--- src/rtl/divider_controller_pkg.sv ---
// rtl/divider_controller_pkg.sv - shared constants and strobe decode for the restoring divider controller
package divider_controller_pkg;

  localparam int N_DEF     = 6;
  localparam int CNT_W_DEF = 3;

  localparam logic [2:0] S_IDLE   = 3'd0;
  localparam logic [2:0] S_LD_DVD = 3'd1;
  localparam logic [2:0] S_LD_DVS = 3'd2;
  localparam logic [2:0] S_LD_A   = 3'd3;
  localparam logic [2:0] S_SHIFT  = 3'd4;
  localparam logic [2:0] S_TEST   = 3'd5;
  localparam logic [2:0] S_DONE   = 3'd6;

  localparam logic [1:0] SEL_ZERO = 2'b00;
  localparam logic [1:0] SEL_DVD  = 2'b01;
  localparam logic [1:0] SEL_DVS  = 2'b10;

  typedef struct packed {
    logic       ald;
    logic       ash;
    logic       qld;
    logic       qsh;
    logic       dvs_ld;
    logic       mux_sel;
    logic [1:0] in_sel;
  } ctrl_t;

  // Datapath strobes are a pure decode of state; only Ald in TEST looks at the
  // subtractor sign (load the difference when A >= Divisor, else restore by not loading).
  function automatic ctrl_t ctrl_decode(input logic [2:0] state, input logic sign);
    ctrl_t c;
    c = '0;
    case (state)
      S_LD_DVD: begin
        c.in_sel = SEL_DVD;
        c.qld    = 1'b1;
      end
      S_LD_DVS: begin
        c.in_sel = SEL_DVS;
        c.dvs_ld = 1'b1;
      end
      S_LD_A: begin
        c.in_sel  = SEL_ZERO;
        c.mux_sel = 1'b1;
        c.ald     = 1'b1;
      end
      S_SHIFT: begin
        c.ash = 1'b1;
      end
      S_TEST: begin
        c.qsh     = 1'b1;
        c.mux_sel = 1'b0;
        c.ald     = ~sign;
      end
      default: c = '0;
    endcase
    return c;
  endfunction

endpackage

--- src/rtl/divider_iter_counter.sv ---
// rtl/divider_iter_counter.sv - iteration counter with clear, increment and terminal flag
module divider_iter_counter
  import divider_controller_pkg::*;
#(
  parameter int N     = N_DEF,
  parameter int CNT_W = CNT_W_DEF
) (
  input  logic clk,
  input  logic rst,
  input  logic i_clr,
  input  logic i_inc,
  output logic o_terminal
);

  logic [CNT_W-1:0] r_count;

  // Clear has priority over increment; reset is synchronous active-low.
  always_ff @(posedge clk) begin
    if (!rst) begin
      r_count <= '0;
    end else if (i_clr) begin
      r_count <= '0;
    end else if (i_inc) begin
      r_count <= r_count + 1'b1;
    end
  end

  assign o_terminal = (r_count == CNT_W'(N - 1));

endmodule

--- src/rtl/divider_controller.sv ---
// rtl/divider_controller.sv - control FSM for the 6-bit restoring divider datapath
module divider_controller
  import divider_controller_pkg::*;
#(
  parameter int N     = N_DEF,
  parameter int CNT_W = CNT_W_DEF
) (
  input  logic       clk,
  input  logic       rst,
  input  logic       start,
  input  logic       sub_out_sign_bit,
  input  logic       in_bus_zero,
  output logic       Ald,
  output logic       Ash,
  output logic       Qld,
  output logic       Qsh,
  output logic       Divisor_ld,
  output logic       mux_sel,
  output logic [1:0] in_sel,
  output logic       ready,
  output logic       busy,
  output logic       done,
  output logic       div_by_zero
);

  logic [2:0] r_state;
  logic [2:0] w_next;
  logic       r_dbz;
  logic       w_term;
  ctrl_t      w_ctrl;

  divider_iter_counter #(
    .N     (N),
    .CNT_W (CNT_W)
  ) u_iter_counter (
    .clk        (clk),
    .rst        (rst),
    .i_clr      (r_state == S_LD_A),
    .i_inc      (r_state == S_TEST),
    .o_terminal (w_term)
  );

  // Next-state selection; start is only looked at in IDLE so requests while busy are dropped.
  always_comb begin
    w_next = r_state;
    case (r_state)
      S_IDLE:   if (start) w_next = S_LD_DVD;
      S_LD_DVD: w_next = S_LD_DVS;
      S_LD_DVS: w_next = in_bus_zero ? S_DONE : S_LD_A;
      S_LD_A:   w_next = S_SHIFT;
      S_SHIFT:  w_next = S_TEST;
      S_TEST:   w_next = w_term ? S_DONE : S_SHIFT;
      S_DONE:   w_next = S_IDLE;
      default:  w_next = S_IDLE;
    endcase
  end

  // State register; reset mid-operation simply drops back to IDLE without a done pulse.
  always_ff @(posedge clk) begin
    if (!rst) begin
      r_state <= S_IDLE;
    end else begin
      r_state <= w_next;
    end
  end

  // Divide-by-zero flag: raised when the divisor on the bus is zero, held until the next accepted start.
  always_ff @(posedge clk) begin
    if (!rst) begin
      r_dbz <= 1'b0;
    end else if (r_state == S_IDLE && start) begin
      r_dbz <= 1'b0;
    end else if (r_state == S_LD_DVS && in_bus_zero) begin
      r_dbz <= 1'b1;
    end
  end

  assign w_ctrl      = ctrl_decode(r_state, sub_out_sign_bit);
  assign Ald         = w_ctrl.ald;
  assign Ash         = w_ctrl.ash;
  assign Qld         = w_ctrl.qld;
  assign Qsh         = w_ctrl.qsh;
  assign Divisor_ld  = w_ctrl.dvs_ld;
  assign mux_sel     = w_ctrl.mux_sel;
  assign in_sel      = w_ctrl.in_sel;
  assign ready       = (r_state == S_IDLE);
  assign busy        = (r_state != S_IDLE) && (r_state != S_DONE);
  assign done        = (r_state == S_DONE);
  assign div_by_zero = r_dbz;

endmodule

--- config.mk ---
export PLATFORM = ihp-sg13g2
export DESIGN_NAME = divider_controller
export DESIGN_NICKNAME = d
export VERILOG_FILES = /design/src/rtl/divider_controller_pkg.sv /design/src/rtl/divider_iter_counter.sv /design/src/rtl/divider_controller.sv
export SDC_FILE = /design/constraint.sdc
export NUM_CORES = 1
export LEC_CHECK = 0
export BUFFER_PORTS_ARGS = -buffer_cell sg13g2_buf_2
export CAP_MARGIN = 15
export CORE_AREA = 22 22 85 88
export CTS_CLUSTER_DIAMETER = 80
export DETAILED_ROUTE_END_ITERATION = 16
export DIE_AREA = 0 0 107 110
export PLACE_DENSITY = 0.37
export SYNTH_ARGS = -nofsm -noshare
export SYNTH_HDL_FRONTEND = slang
export SYNTH_SLANG_ARGS = --single-unit
export TNS_END_PERCENT = 10
--- constraint.sdc ---
create_clock -name clk -period 1.1 [get_ports clk]
set_input_delay 0.11 -clock clk [delete_from_list [all_inputs] [get_ports clk]]
set_output_delay 0.11 -clock clk [all_outputs]
set_load 0.005 [all_outputs]
**Word-level counts from Yosys, hierarchy flattened**

Index checks and enable logic that the tools add are counted.

- Reduce and logical (&&, ||, !) cells: 7
- Bitwise logic cells: 2
- Add/subtract/negate cells: 1
- Muxes and demuxes: 11
- Eq/ne operators: 9

Operator list:

| operator | number |
|---|---|
| 3-bit one-hot mux with 6 select lines | 1 |
| 3-bit == test (second input constant) | 4 |
| 3-bit by 2-bit == test with 1-bit output (second input constant) | 2 |
| 3-bit 2-to-1 mux | 2 |
| 1-bit 2-to-1 mux | 5 |
| 2-bit one-hot mux with 2 select lines | 1 |
| 2-bit OR reduction | 2 |
| 3-bit by 1-bit adder with 3-bit output (second input constant) | 1 |
| 3-bit by 1-bit == test with 1-bit output (second input constant) | 1 |
| 1-bit logical AND | 3 |
| 3-bit logical NOT | 1 |
| 3-bit != test (second input constant) | 1 |
| 3-bit nonzero test | 1 |
| 2-bit 2-to-1 mux | 1 |
| 2-bit != test (second input constant) | 1 |
| 1-bit NOT | 2 |
| 1-bit one-hot mux with 2 select lines | 1 |

- Input port bits: 5
- Flip-flop bits (word level): 7

**Logic depth before layout (Yosys ltp)**

Gate-level depths: netlist of run 1.

- Word-level depth: 3
- Mapped depth: 4
- Gate-level depth less buffers: 3

**Modules after synthesis**

A second synthesis of run 1 with hierarchy kept.

- Cells, all modules: 49
- Area, all modules: 720.3 um^2

Modules (own cells, without submodules):

| module | cells an instance | area an instance (um^2) | instances | sequential area each (um^2) |
|---|---|---|---|---|
| divider_controller | 34 | 457.2 | 1 | 196.0 |
| divider_iter_counter | 15 | 263.1 | 1 | 147.0 |

**Least setup slack after synthesis of run 1**

OpenSTA, ideal clock, no wires.

- Path type: register to register
- Start: reg r_state[0]
- End: reg u_iter_counter.r_count[2]
- Period minus slack after synthesis: 0.824 ns
- Setup slack: 0.276 ns
- Arrival: 0.703 ns
- Cell stages (with the launch flop): 5
- Cells stage by stage: dfrbpq_1 -> buf_8 -> nand3b_1 -> nor3_2 -> mux2_1

- Word-level cells in the longest chain between the ends: 2

Ends and longest elaborated chain:

| item | RTL line | source |
|---|---|---|
| start, declared | divider_controller.sv:26 | `logic [2:0] r_state;` |
| start signal, assigned | divider_controller.sv:63 | `r_state <= w_next;` |
| 3-bit by 2-bit == test with 1-bit output | divider_controller.sv:38 | `.i_clr (r_state == S_LD_A),` |
| 2-bit OR reduction (no line) | - |  |
| end signal, assigned | divider_iter_counter.sv:24 | `r_count <= r_count + 1'b1;` |
| end, declared | divider_iter_counter.sv:15 | `logic [CNT_W-1:0] r_count;` |

Several ways; a longest one is shown, not always the timed one.
A chain may end at the register's enable or synchronous reset.

**Final worst setup path of run 1**

- Start: reg r_state[0]
- End: out in_sel[0]

- Word-level cells in the longest chain between the ends: 2

Ends and longest elaborated chain:

| item | RTL line | source |
|---|---|---|
| 3-bit by 2-bit == test with 1-bit output or 3-bit by 1-bit == test with 1-bit output (tied branches) | divider_controller_pkg.sv:34 | `case (state)` |
| 2-bit one-hot mux with 2 select lines (*) | divider_controller_pkg.sv:34 |  |
| end, declared | divider_controller.sv:19 | `output logic [1:0] in_sel,` |

Every way passes the cells marked *; elsewhere a longest branch is shown, timed or not.

==> results.md, run 1 <==
- Status: finished clean
- Synth cell count leaders: inv_1 (10), dfrbpq_1 (7), nor2b_1 (5), and2_1 (4), o21ai_1 (4)
- Cell Chain, Critical Path: buf_1, nor2b_2, and2_1, buf_2
- Setup tns final: 0 ns
- Arr. time, crit path: ~0.87 ns
- # nets final: 88
- CORE AREA: 0.00404 mm^2
- Total Routing Usage GR: 0.0212
- Clk Latency, worst-skew pair: about 0.15 ns
- CP startpoint kind: flop
- # DRC: 0
- Setup crit end kind: primary output
- CP max stage cell: dfrbpq_1
- Row count: 17
- Crit path required time: 0.99 ns
- Drt pass-1 iters: 4
- Initial drt markers: 26
- Well Taps: 0
- Top cells by area, synth: dfrbpq_1 (43%), inv_1 (6.8%), nor2b_1 (5.7%)
- RSZ-0062 raised after global routing: no
- Max-fanout violation count: 0
- Crit Path Class: flop to primary output
- Yosys cell types: 22
- Diodes inserted: 0
- Starting Density: 0.197
- Crit-path max FO: 7
- Pin count of the biggest net entering global routing: 9
- Total gr overflow: 0
- Aggregate routed wire length: around 1700 um
- Yosys Warn Count: 1
- Buffers added on ports: 16
- Vias per cell: 4.95
- Root cell of the clock tree: buf_2
- Period utilization: 0.892
- Wire per inst: 20.6 um
- Worst-case clock buffer depth: 2
- Synth-to-Final Area Change: 26.3%
- # clock sinks: 7
- F_max: 1020 MHz
- Flops & latches, synth: 7
- Slew at the pin closest to its max-slew limit: 0.200 ns
- DP HPWL: between 1000 and 1500 um
- Synthesized instance count: 56
- Share of layout cells above drive strength 1: 0.256
- Most common cell in the netlist: inv_1
- Register area share after synthesis: 0.432
- CTS tree: done
- Clock-pin transition on the worst setup and hold timing paths: 0.05 ns
- Fin util: 0.248
- Placed Cells: 78
- Via count: 406
- Chip height: 110 um
- Final setup violating endpoints: 0
- Number of antenna violations at the first check in global routing: 0
- Area leader, netlist: dfrbpq_1
- Die Span X: 107 um
- Post-Synthesis Mean Instance Area: 14.2 um^2
- Synth top area share: 0.432
- First-pass GRT wire length: around 2600 um
- DRT antenna net count: 0
- Final Critical Period: about 0.98 ns
- Tightest Hold Check Type: input pin to flop
- Final Slew Violations: 0
- Main synth FF type: dfrbpq_1
- P per Cell Area: 589 mW/mm^2
- Final Non-Filler Cells: between 80 and 90
- Hold Buf Count CTS: 0
- Final Skew: 0.00434 ns
- Die area: 0.0118 mm^2
- Relative slew slack: 0.920
- Critical Path Max Stage Delay: 0.21 ns
- Worst vdd ir: 5.58 mV
- Max_cap viols: 0
- Top Ports: 17
- Number of global-route vias before repair: 424
- Max H-tree Level: 1
- Synthesized cell area: around 800 um^2
- Final hold vios: 0
- CTS Buf Count: 3
- Gp weighted congestion: 0.488
- Leakage: about 0.19 uW
-- layout by cell type, fill, tap and decap left out, drive strengths merged --
cell type  count
nor2           3
and3           1
nand3          1
and2           4
inv           11
a221oi         1
or2            1
nor3           3
a21oi          3
dfrbpq         7
mux2           1
o21ai          4
nand2          2
nor2b          5
nand4          2
xnor2          1
nand3b         2
tiehi          7
buf           22
a22oi          1
-- cell families after synthesis --
logic type,synth area share
flip-flops,0.432
other,0.00913
AND/OR/NAND/NOR,0.290
multiplexers,0.0228
AO/OA/AOI/OAI,0.112
buffers and inverters,0.116
XOR/XNOR,0.0183
-- metal layers --
| metal | up-vias | routed length [um] | track usage | share of wire |
|---|---|---|---|---|
| Metal5 | - | 0 | 0 | 0 |
| Metal3 | 2 | 915 | 0.0401 | 0.54 |
| Metal1 | 229 | - | - | - |
| Metal4 | 0 | 16 | 0 | 0.0095 |
| Metal2 | 175 | 756 | 0.0449 | 0.45 |
-- critical path, delay by kind of cell, from the launching register on --
kind	cells	cell delay (ns)
buf+inv	2	0.24
flops	1	0.21
simple gates	2	0.28
-- cell type report --
cell class              count  area (um^2)
fillers                   307         3040
repair buffers             19          167
tie cells                   7         50.8
inverters                  10         54.4
clock buffers               3         27.2
flip-flops and latches      7          343
multi-input cells          35          356
clock inverters             1         5.44
-- through the flow --
stage	cell area (um^2)	power (uW)	hold WS [ns]	worst slack, ns
floorplan	838	438	0.192	0.276
global placement	967	479	0.274	0.217
detailed placement	967	477	0.278	0.236
CTS	1000	600	0.113	0.0731
global route	1000	620	0.103	0.0361
finish	1000	591	0.118	0.119
-- registers in the layout, summed over array words and instances (netlist names) --
name	flops
div_by_zero	1
r_state	3
u_iter_counter.r_count	3
-- repair_timing --
| action | 4_1_cts | 5_1_grt |
|---|---|---|
| resized for setup | 0 | 1 |
| endpoints found under the setup margin | 0 | 2 |
| setup buffers | 0 | 0 |
-- report_power, final --
part	switching (uW)	internal, uW	total [uW]
clock network	62.0	56.7	119
registers	9.39	360	370
logic	51.6	51.4	103
total	123	468	591
-- worst paths after layout --
kind / start / to / slack, ns / cells past startpoint
max reg2reg: r_state[1] / u_iter_counter.r_count[1] / 0.24 / 4
min reg2reg: div_by_zero / div_by_zero / 0.31 / 2
min: start / div_by_zero / 0.12 / 2
max: r_state[0] / in_sel[0] / 0.12 / 4
No activity file was read; power rests on OpenSTA's default activity.
==> run 2, diff against run 1 <==
--- a/config.mk
+++ b/config.mk
@@ -11,8 +11,10 @@
 export CTS_CLUSTER_DIAMETER = 80
 export DETAILED_ROUTE_END_ITERATION = 16
 export DIE_AREA = 0 0 107 110
-export PLACE_DENSITY = 0.37
+export PLACE_DENSITY = 0.35
+export REMOVE_ABC_BUFFERS = 1
 export SYNTH_ARGS = -nofsm -noshare
 export SYNTH_HDL_FRONTEND = slang
+export SYNTH_HIERARCHICAL = 1
 export SYNTH_SLANG_ARGS = --single-unit
 export TNS_END_PERCENT = 10
==> run 2 against run 1 <==
Against the previous run: setup slack got worse by 0.023 ns; final cell count fell by 8.5%; wire length fell by 6.5%; design area fell by 5.2%; utilization fell by 1.3 points; global-route usage barely moved; synthesized area fell by 9.4%; fmax fell by 2.3%; via count fell by 12%; first-iteration DRC count fell by 42%; largest power group unchanged.
==> results.md, run 2 <==
- Worst r2r path cells: 5 (+1)
- Starting Density: 0.178 (-0.0184)
- Crit path launch: r_state[1]
- Area occupied by multi-input gates: 328 um^2 (-7.7%)
- Relative slew slack: 0.926 (+0.00587)
- Slew at the pin closest to its max-slew limit: 0.185 ns (-0.0147 ns)
- Top Ports: 17 (unchanged)
- Crit path required time: 0.99 ns (about the same)
- Int Pwr: 471 uW (+0.57%)
- DRT antenna net count: 0 (unchanged)
- Setup crit end kind: primary output
- Die Span X: 107 um (unchanged)
- CORE AREA: 0.00404 mm^2 (unchanged)
- Crit Path Class: flop to primary output
- Post-Synthesis Mean Instance Area: 14.7 um^2 (+3.6%)
- First-pass GRT wire length: 2490 um (-2.5%)
- Depth of the worst hold-timing path: 2 (unchanged)
- Combinational power share: 0.168 (-0.006)
- FF/Latch Area: 345 um^2 (+0.53%)
- Family with the most delay on the worst path: simple AND/OR/NAND/NOR gates
- Fin area: 951 um^2 (-5.2%)
- CTS Buf Count: 3 (unchanged)
- Buffers added on ports: 16 (unchanged)
- Gp weighted congestion: 0.457 (-6.3%)
- Final Critical Period: 1.00 ns (+0.0228 ns)
- Synth cell count leaders: dfrbpq_1 (7), nor2_1 (7), inv_1 (5), nor3_1 (4), nand2b_1 (3)
- # clock sinks: 7 (unchanged)
- DR WL Metal3: 710 um (-22%)
- Root cell of the clock tree: buf_2
- XOR/XNOR share of the synthesized area: 0.0605 (+0.0422)
- Pin count of the biggest net entering global routing: 9 (unchanged)
- Area leader, netlist: dfrbpq_1
- Synthesized instance count: 49 (-13%)
- Final Slew Violations: 0 (unchanged)
- P per Cell Area: 627 mW/mm^2 (+6.4%)
- Main synth FF type: dfrbpq_1
- Synth top area share: 0.476 (+0.0446)
- Vias per cell: 4.79 (-3.3%)
- RR Startpoint: r_state[1]
- Initial drt markers: 15 (-42%)
- Fill cell count: 298 (-2.9%)
- Worst Path Buf+Inv: 1 (-1)
- Cell Chain, Critical Path: nor2b_2, and2_1, or2_1, buf_2
- # DRC: 0 (unchanged)
- Max-fanout violation count: 0 (unchanged)
- Mux cell area share after synthesis: 0 (-0.0228)
- Yosys cell types: 21 (-4.5%)
- Aggregate routed wire length: 1580 um (-6.5%)
- Clock power frac: 0.200 (about the same)
- Period utilization: 0.913 (+0.0207)
- Routed wl Metal4: 0 um (-100%)
- Most frequent cells in the layout: buf_2 (19), nor2_1 (7), tiehi (7)
- Total gr overflow: 0 (unchanged)
- Max H-tree Level: 1 (unchanged)
- DP HPWL: 1310 um (-7.2%)
- CP startpoint kind: flop
- Worst-case clock buffer depth: 2 (unchanged)
- Yosys Warn Count: 4 (+3)
- Clk Latency, worst-skew pair: 0.15 ns (about the same)
- Drt pass-1 iters: 2 (-2)
- Worst vdd ir: 2.58 mV (-54%)
- P_sw: 125 uW (+1.6%)
- Register share of total power: 0.632 (+0.007)
- CP max stage cell: dfrbpq_1
- Final setup violating endpoints: 0 (unchanged)
- Diodes inserted: 0 (unchanged)
- Commonest non-fill, non-tap cell in the layout: buf_2
- Row count: 17 (unchanged)
- Simple-gate share of the synthesized area: 0.312 (+0.0224)
- DP Area: 909 um^2 (-6.0%)
- Die area: 0.0118 mm^2 (unchanged)
- Crit-path max FO: 8 (+1)
- Hold_ws: 0.116 ns (-0.00272 ns)
- # nets final: 81 (-8.0%)
- RSZ-0062 raised after global routing: no
- Sw Ratio: 0.210 (+0.00161)
- Hold Crit Start: start
- Fin util: 0.235 (-0.0130)
- Number of global-route vias before repair: 401 (-5.4%)
- Chip height: 110 um (unchanged)
- Well Taps: 0 (unchanged)
- Clock-pin transition on the worst setup and hold timing paths: 0.05 ns (about the same)
- Register-to-register path setup slack: 0.16 ns (-0.08 ns)
- Arr. time, crit path: 0.89 ns (+0.02 ns)
- Top cells by area, synth: dfrbpq_1 (48%), nor2_1 (7.1%), nor3_1 (5.0%)
- F_max: 996 MHz (-2.3%)
- Via count: 359 (-12%)
- Total Routing Usage GR: 0.0216 (+0.000359)
- Area fraction in compound gates after synthesis: 0.0730 (-0.0388)
- Hold-critical path endpoint: div_by_zero
- Wl on Metal2: 869 um (+15%)
- Main combinational cell family by area after synthesis: simple AND/OR/NAND/NOR gates
- Wire per inst: 21.1 um (+2.3%)
- Setup tns final: 0 ns (unchanged)
- Final Skew: 0.000821 ns (-0.00352 ns)
- Max_cap viols: 0 (unchanged)
- Reg2Reg Capture Point: u_iter_counter/r_count[2]
- Share of layout cells above drive strength 1: 0.293 (+0.0372)
- Number of antenna violations at the first check in global routing: 0 (unchanged)
- Register area share after synthesis: 0.476 (+0.0446)
- Critical Path Max Stage Delay: 0.26 ns (+0.05 ns)
- CTS tree: done
- Post-CTS setup buffers: 0 (unchanged)
- Synth-to-Final Area Change: 32.0%
- Leakage: 0.193 uW (+2.5%)
- Synthesized cell area: 720 um^2 (-9.4%)
- Final hold vios: 0 (unchanged)
- Status: finished clean
- Tightest Hold Check Type: input pin to flop
- Flops & latches, synth: 7 (unchanged)
[run 2: cell count changes after synthesis, sizes merged, moves of 2 or more]
| cell | before | now |
|---|---|---|
| inv | 10 | 5 |
| nor2b | 5 | 2 |
| nand3b | 2 | 0 |
| nand4 | 2 | 0 |
| o21ai | 4 | 2 |
| nand2b | 0 | 3 |
| and2 | 4 | 2 |
| nor2 | 3 | 7 |
| a21oi | 3 | 1 |
[run 2: how the worst max path moves through the flow]
stage	endpoint	slack (ns)	depth (start not counted)
after floorplan	u_iter_counter/r_count[2]	0.21	5
after global placement	u_iter_counter/r_count[2]	0.20	5
after detailed placement	u_iter_counter/r_count[2]	0.18	5
after CTS	in_sel[0]	0.06	4
after global routing	Ald	0.007	4
final	Ald	0.1	4
[run 2: power groups by stage]
stage | combinational (uW) | clock [uW] | sequential, uW
after floorplan | 47.9 | 0 | 377
after global placement | 104 | 0 | 381
after detailed placement | 103 | 0 | 380
after CTS | 103 | 126 | 375
after global routing | 115 | 141 | 378
final | 100 | 119 | 377
[run 2: metrics by stage]
step                      worst slack [ns]  total power (uW)  instances
after detailed placement             0.181               483         71
after global routing               0.00675               634         75
after floorplan                      0.206               425         52
after CTS                           0.0650               604         75
after global placement               0.201               485         71
final                               0.0961               596         75
[run 2: area by class of cell]
type                       instances  area share
tie                                7      0.0534
clock buffer                       3      0.0286
multi-input combinational         33       0.345
timing repair buffer              19       0.176
sequential                         7       0.363
inverter                           5      0.0286
clock inverter                     1     0.00573
[run 2: metal layers]
| layer | up-vias | part of all wire | GRT usage |
|---|---|---|---|
| Metal1 | 208 | - | - |
| Metal2 | 151 | 0.55 | 0.0519 |
| Metal3 | 0 | 0.45 | 0.0360 |
| Metal4 | 0 | 0 | 0 |
| Metal5 | - | 0 | 0 |
[run 2: kinds of logic (layout without fill, tap and decap cells)]
logic type | after synthesis | after routing
DFF | 7 | 7
other | 2 | 7
AOI/OAI and AO/OA | 5 | 5
xor gates and xnor gates | 3 | 3
and+or+nand+nor | 25 | 25
buffers and inverters | 7 | 28
[run 2: repair_timing]
action / CTS / global route
endpoints found under the hold margin: 0 / 0
setup endpoints to repair: 0 / 3
hold buffers: 0 / 0
resized for setup: 0 / 2
[run 2: worst register-to-register path, delay by kind of cell, from the launching register on]
family                    cells  stage delay [ns]
xor gates and xnor gates      1             0.11
DFF                           1             0.25
and+or+nand+nor               4             0.46
==> run 3, diff against run 2 <==
--- a/config.mk
+++ b/config.mk
@@ -11,6 +11,7 @@
 export CTS_CLUSTER_DIAMETER = 80
 export DETAILED_ROUTE_END_ITERATION = 16
 export DIE_AREA = 0 0 107 110
+export MAX_ROUTING_LAYER = Metal4
 export PLACE_DENSITY = 0.35
 export REMOVE_ABC_BUFFERS = 1
 export SYNTH_ARGS = -nofsm -noshare
==> run 3 against run 2 <==
Against the previous run: hold slack worse by 0.0031 ns; critical path depth unchanged; clock power about the same; sequential power about the same; largest cell class unchanged; highest routed layer unchanged; via count down 0.56%.
==> results.md, run 3 (synthesis gave the netlist of run 2 again) <==
- Max_cap viols: 0 (unchanged)
- Tightest Hold Check Type: input pin to flop
- DRT antenna net count: 0 (unchanged)
- Hold Buf Count CTS: 0 (unchanged)
- CP startpoint kind: flop
- Wire per inst: 21.2 um (+0.57%)
- Final hold vios: 0 (unchanged)
- Die area: 0.0118 mm^2 (unchanged)
- DP HPWL: 1310 um (unchanged)
- Starting Density: 0.178 (unchanged)
- Post-CTS setup buffers: 0 (unchanged)
- DR WL Metal3: 714 um (+0.56%)
- Total Routing Usage GR: 0.0296 (+0.00805)
- Gp weighted congestion: 0.563 (+23%)
- Pin count of the biggest net entering global routing: 9 (unchanged)
- Chip height: 110 um (unchanged)
- Max H-tree Level: 1 (unchanged)
- Number of global-route vias before repair: 400 (-0.25%)
- Status: finished clean
- GR peak layer: Metal2
- Diodes inserted: 0 (unchanged)
- Setup crit end kind: primary output
- Crit Path Class: flop to primary output
- Grt Metal3 use: 0.0360 (unchanged)
- GR Util Metal2: 0.0511 (-0.000817)
- Vias per cell: 4.76 (-0.56%)
- Setup tns final: 0 ns (unchanged)
- Clk Latency, worst-skew pair: 0.15 ns (about the same)
- Placed Cells: 71 (unchanged)
- Drt pass-1 iters: 2 (unchanged)
- CORE AREA: 0.00404 mm^2 (unchanged)
- Worst vdd ir: 2.59 mV (+0.28%)
- Max-fanout violation count: 0 (unchanged)
- Final Non-Filler Cells: 75 (unchanged)
- # nets final: 81 (unchanged)
- Root cell of the clock tree: buf_2
- Wl on Metal2: 873 um (+0.46%)
- Die Span X: 107 um (unchanged)
- RSZ-0062 raised after global routing: no
- # clock sinks: 7 (unchanged)
- CTS Buf Count: 3 (unchanged)
- CTS tree: done
- Aggregate routed wire length: 1590 um (+0.57%)
- Most frequent cells in the layout: buf_2 (19), nor2_1 (7), tiehi (7)
- Commonest non-fill, non-tap cell in the layout: buf_2
- Final Critical Period: 1.01 ns (+0.00653 ns)
- Share of layout cells above drive strength 1: 0.293 (unchanged)
- Final setup violating endpoints: 0 (unchanged)
- Overall power: 598 uW (+0.25%)
- Period utilization: 0.919 (+0.00594)
- Well Taps: 0 (unchanged)
- Clock-pin transition on the worst setup and hold timing paths: 0.05 ns (about the same)
- Number of antenna violations at the first check in global routing: 0 (unchanged)
- Final Slew Violations: 0 (unchanged)
- Top Ports: 17 (unchanged)
- Via count: 357 (-0.56%)
- Final Skew: 0.000974 ns (+0.000153 ns)
- Crit-path max FO: 8 (unchanged)
- Synth-to-Final Area Change: 32.0% (unchanged)
- Routing usage on Metal4: 0 (unchanged)
- Buffers added on ports: 16 (unchanged)
- Arr. time, crit path: 0.90 ns (about the same)
- P per Cell Area: 628 mW/mm^2 (+0.25%)
- Relative slew slack: 0.926 (about the same)
- Worst-case clock buffer depth: 2 (unchanged)
- Initial drt markers: 15 (unchanged)
- Slew at the pin closest to its max-slew limit: 0.186 ns (+0.00135 ns)
- Row count: 17 (unchanged)
- Routed wl Metal4: 0 um (unchanged)
- Crit path required time: 0.99 ns (about the same)
- F_max: 990 MHz (-0.65%)
- Leakage: 0.193 uW (unchanged)
- Total gr overflow: 0 (unchanged)
- # DRC: 0 (unchanged)
- First-pass GRT wire length: 2500 um (+0.28%)
==> run 3: final cells by class <==
cell class	count	area, um^2
clock inverter	1	5.44
timing repair buffer	19	167
clock buffer	3	27.2
inverter	5	27.2
fill	298	3090
multi-input combinational	33	328
tie	7	50.8
sequential	7	345
==> run 3: timing repair <==
item / CTS / global route
resized for setup: 0 / 2
setup endpoints to repair: 0 / 2
hold endpoints to repair: 0 / 0
==> run 3: path summary, 6_finish.rpt <==
check	startpoint	endpoint	slack, ns	depth (start not counted)
worst max-delay path	r_state[1]	Ald	0.09	4
worst min-delay path	start	div_by_zero	0.11	2
worst max register to register	r_state[1]	u_iter_counter/r_count[2]	0.16	5
worst min register to register	r_state[0]	r_state[0]	0.31	1
==> run 3: metrics by stage <==
| stage | instance area [um^2] | util | hold WS, ns | setup WS [ns] |
|---|---|---|---|---|
| after floorplan | 742 | - | 0.192 | 0.206 |
| after global placement | 909 | 0.225 | 0.281 | 0.201 |
| after detailed placement | 909 | 0.225 | 0.282 | 0.181 |
| after CTS | 942 | 0.233 | 0.112 | 0.0650 |
| after global routing | 951 | 0.235 | 0.116 | 0.00667 |
| final | 951 | 0.235 | 0.112 | 0.0896 |
==> run 3: per-layer routing <==
metal / up-vias / share of wire
Metal5: - / 0
Metal4: 0 / 0
Metal3: 0 / 0.45
Metal2: 149 / 0.55
Metal1: 208 / -
==> run 3: power breakdown <==
part | switching [uW] | internal [uW]
sequential | 13.7 | 363
clock | 63.4 | 56.6
combinational | 49.4 | 51.1
total | 127 | 471
==> run 3: worst max-delay path, stage by stage (launching register included) <==
cell	delay [ns]
dfrbpq_1	0.27
nor2b_2	0.19
and2_1	0.14
or2_1	0.08
buf_2	0.07
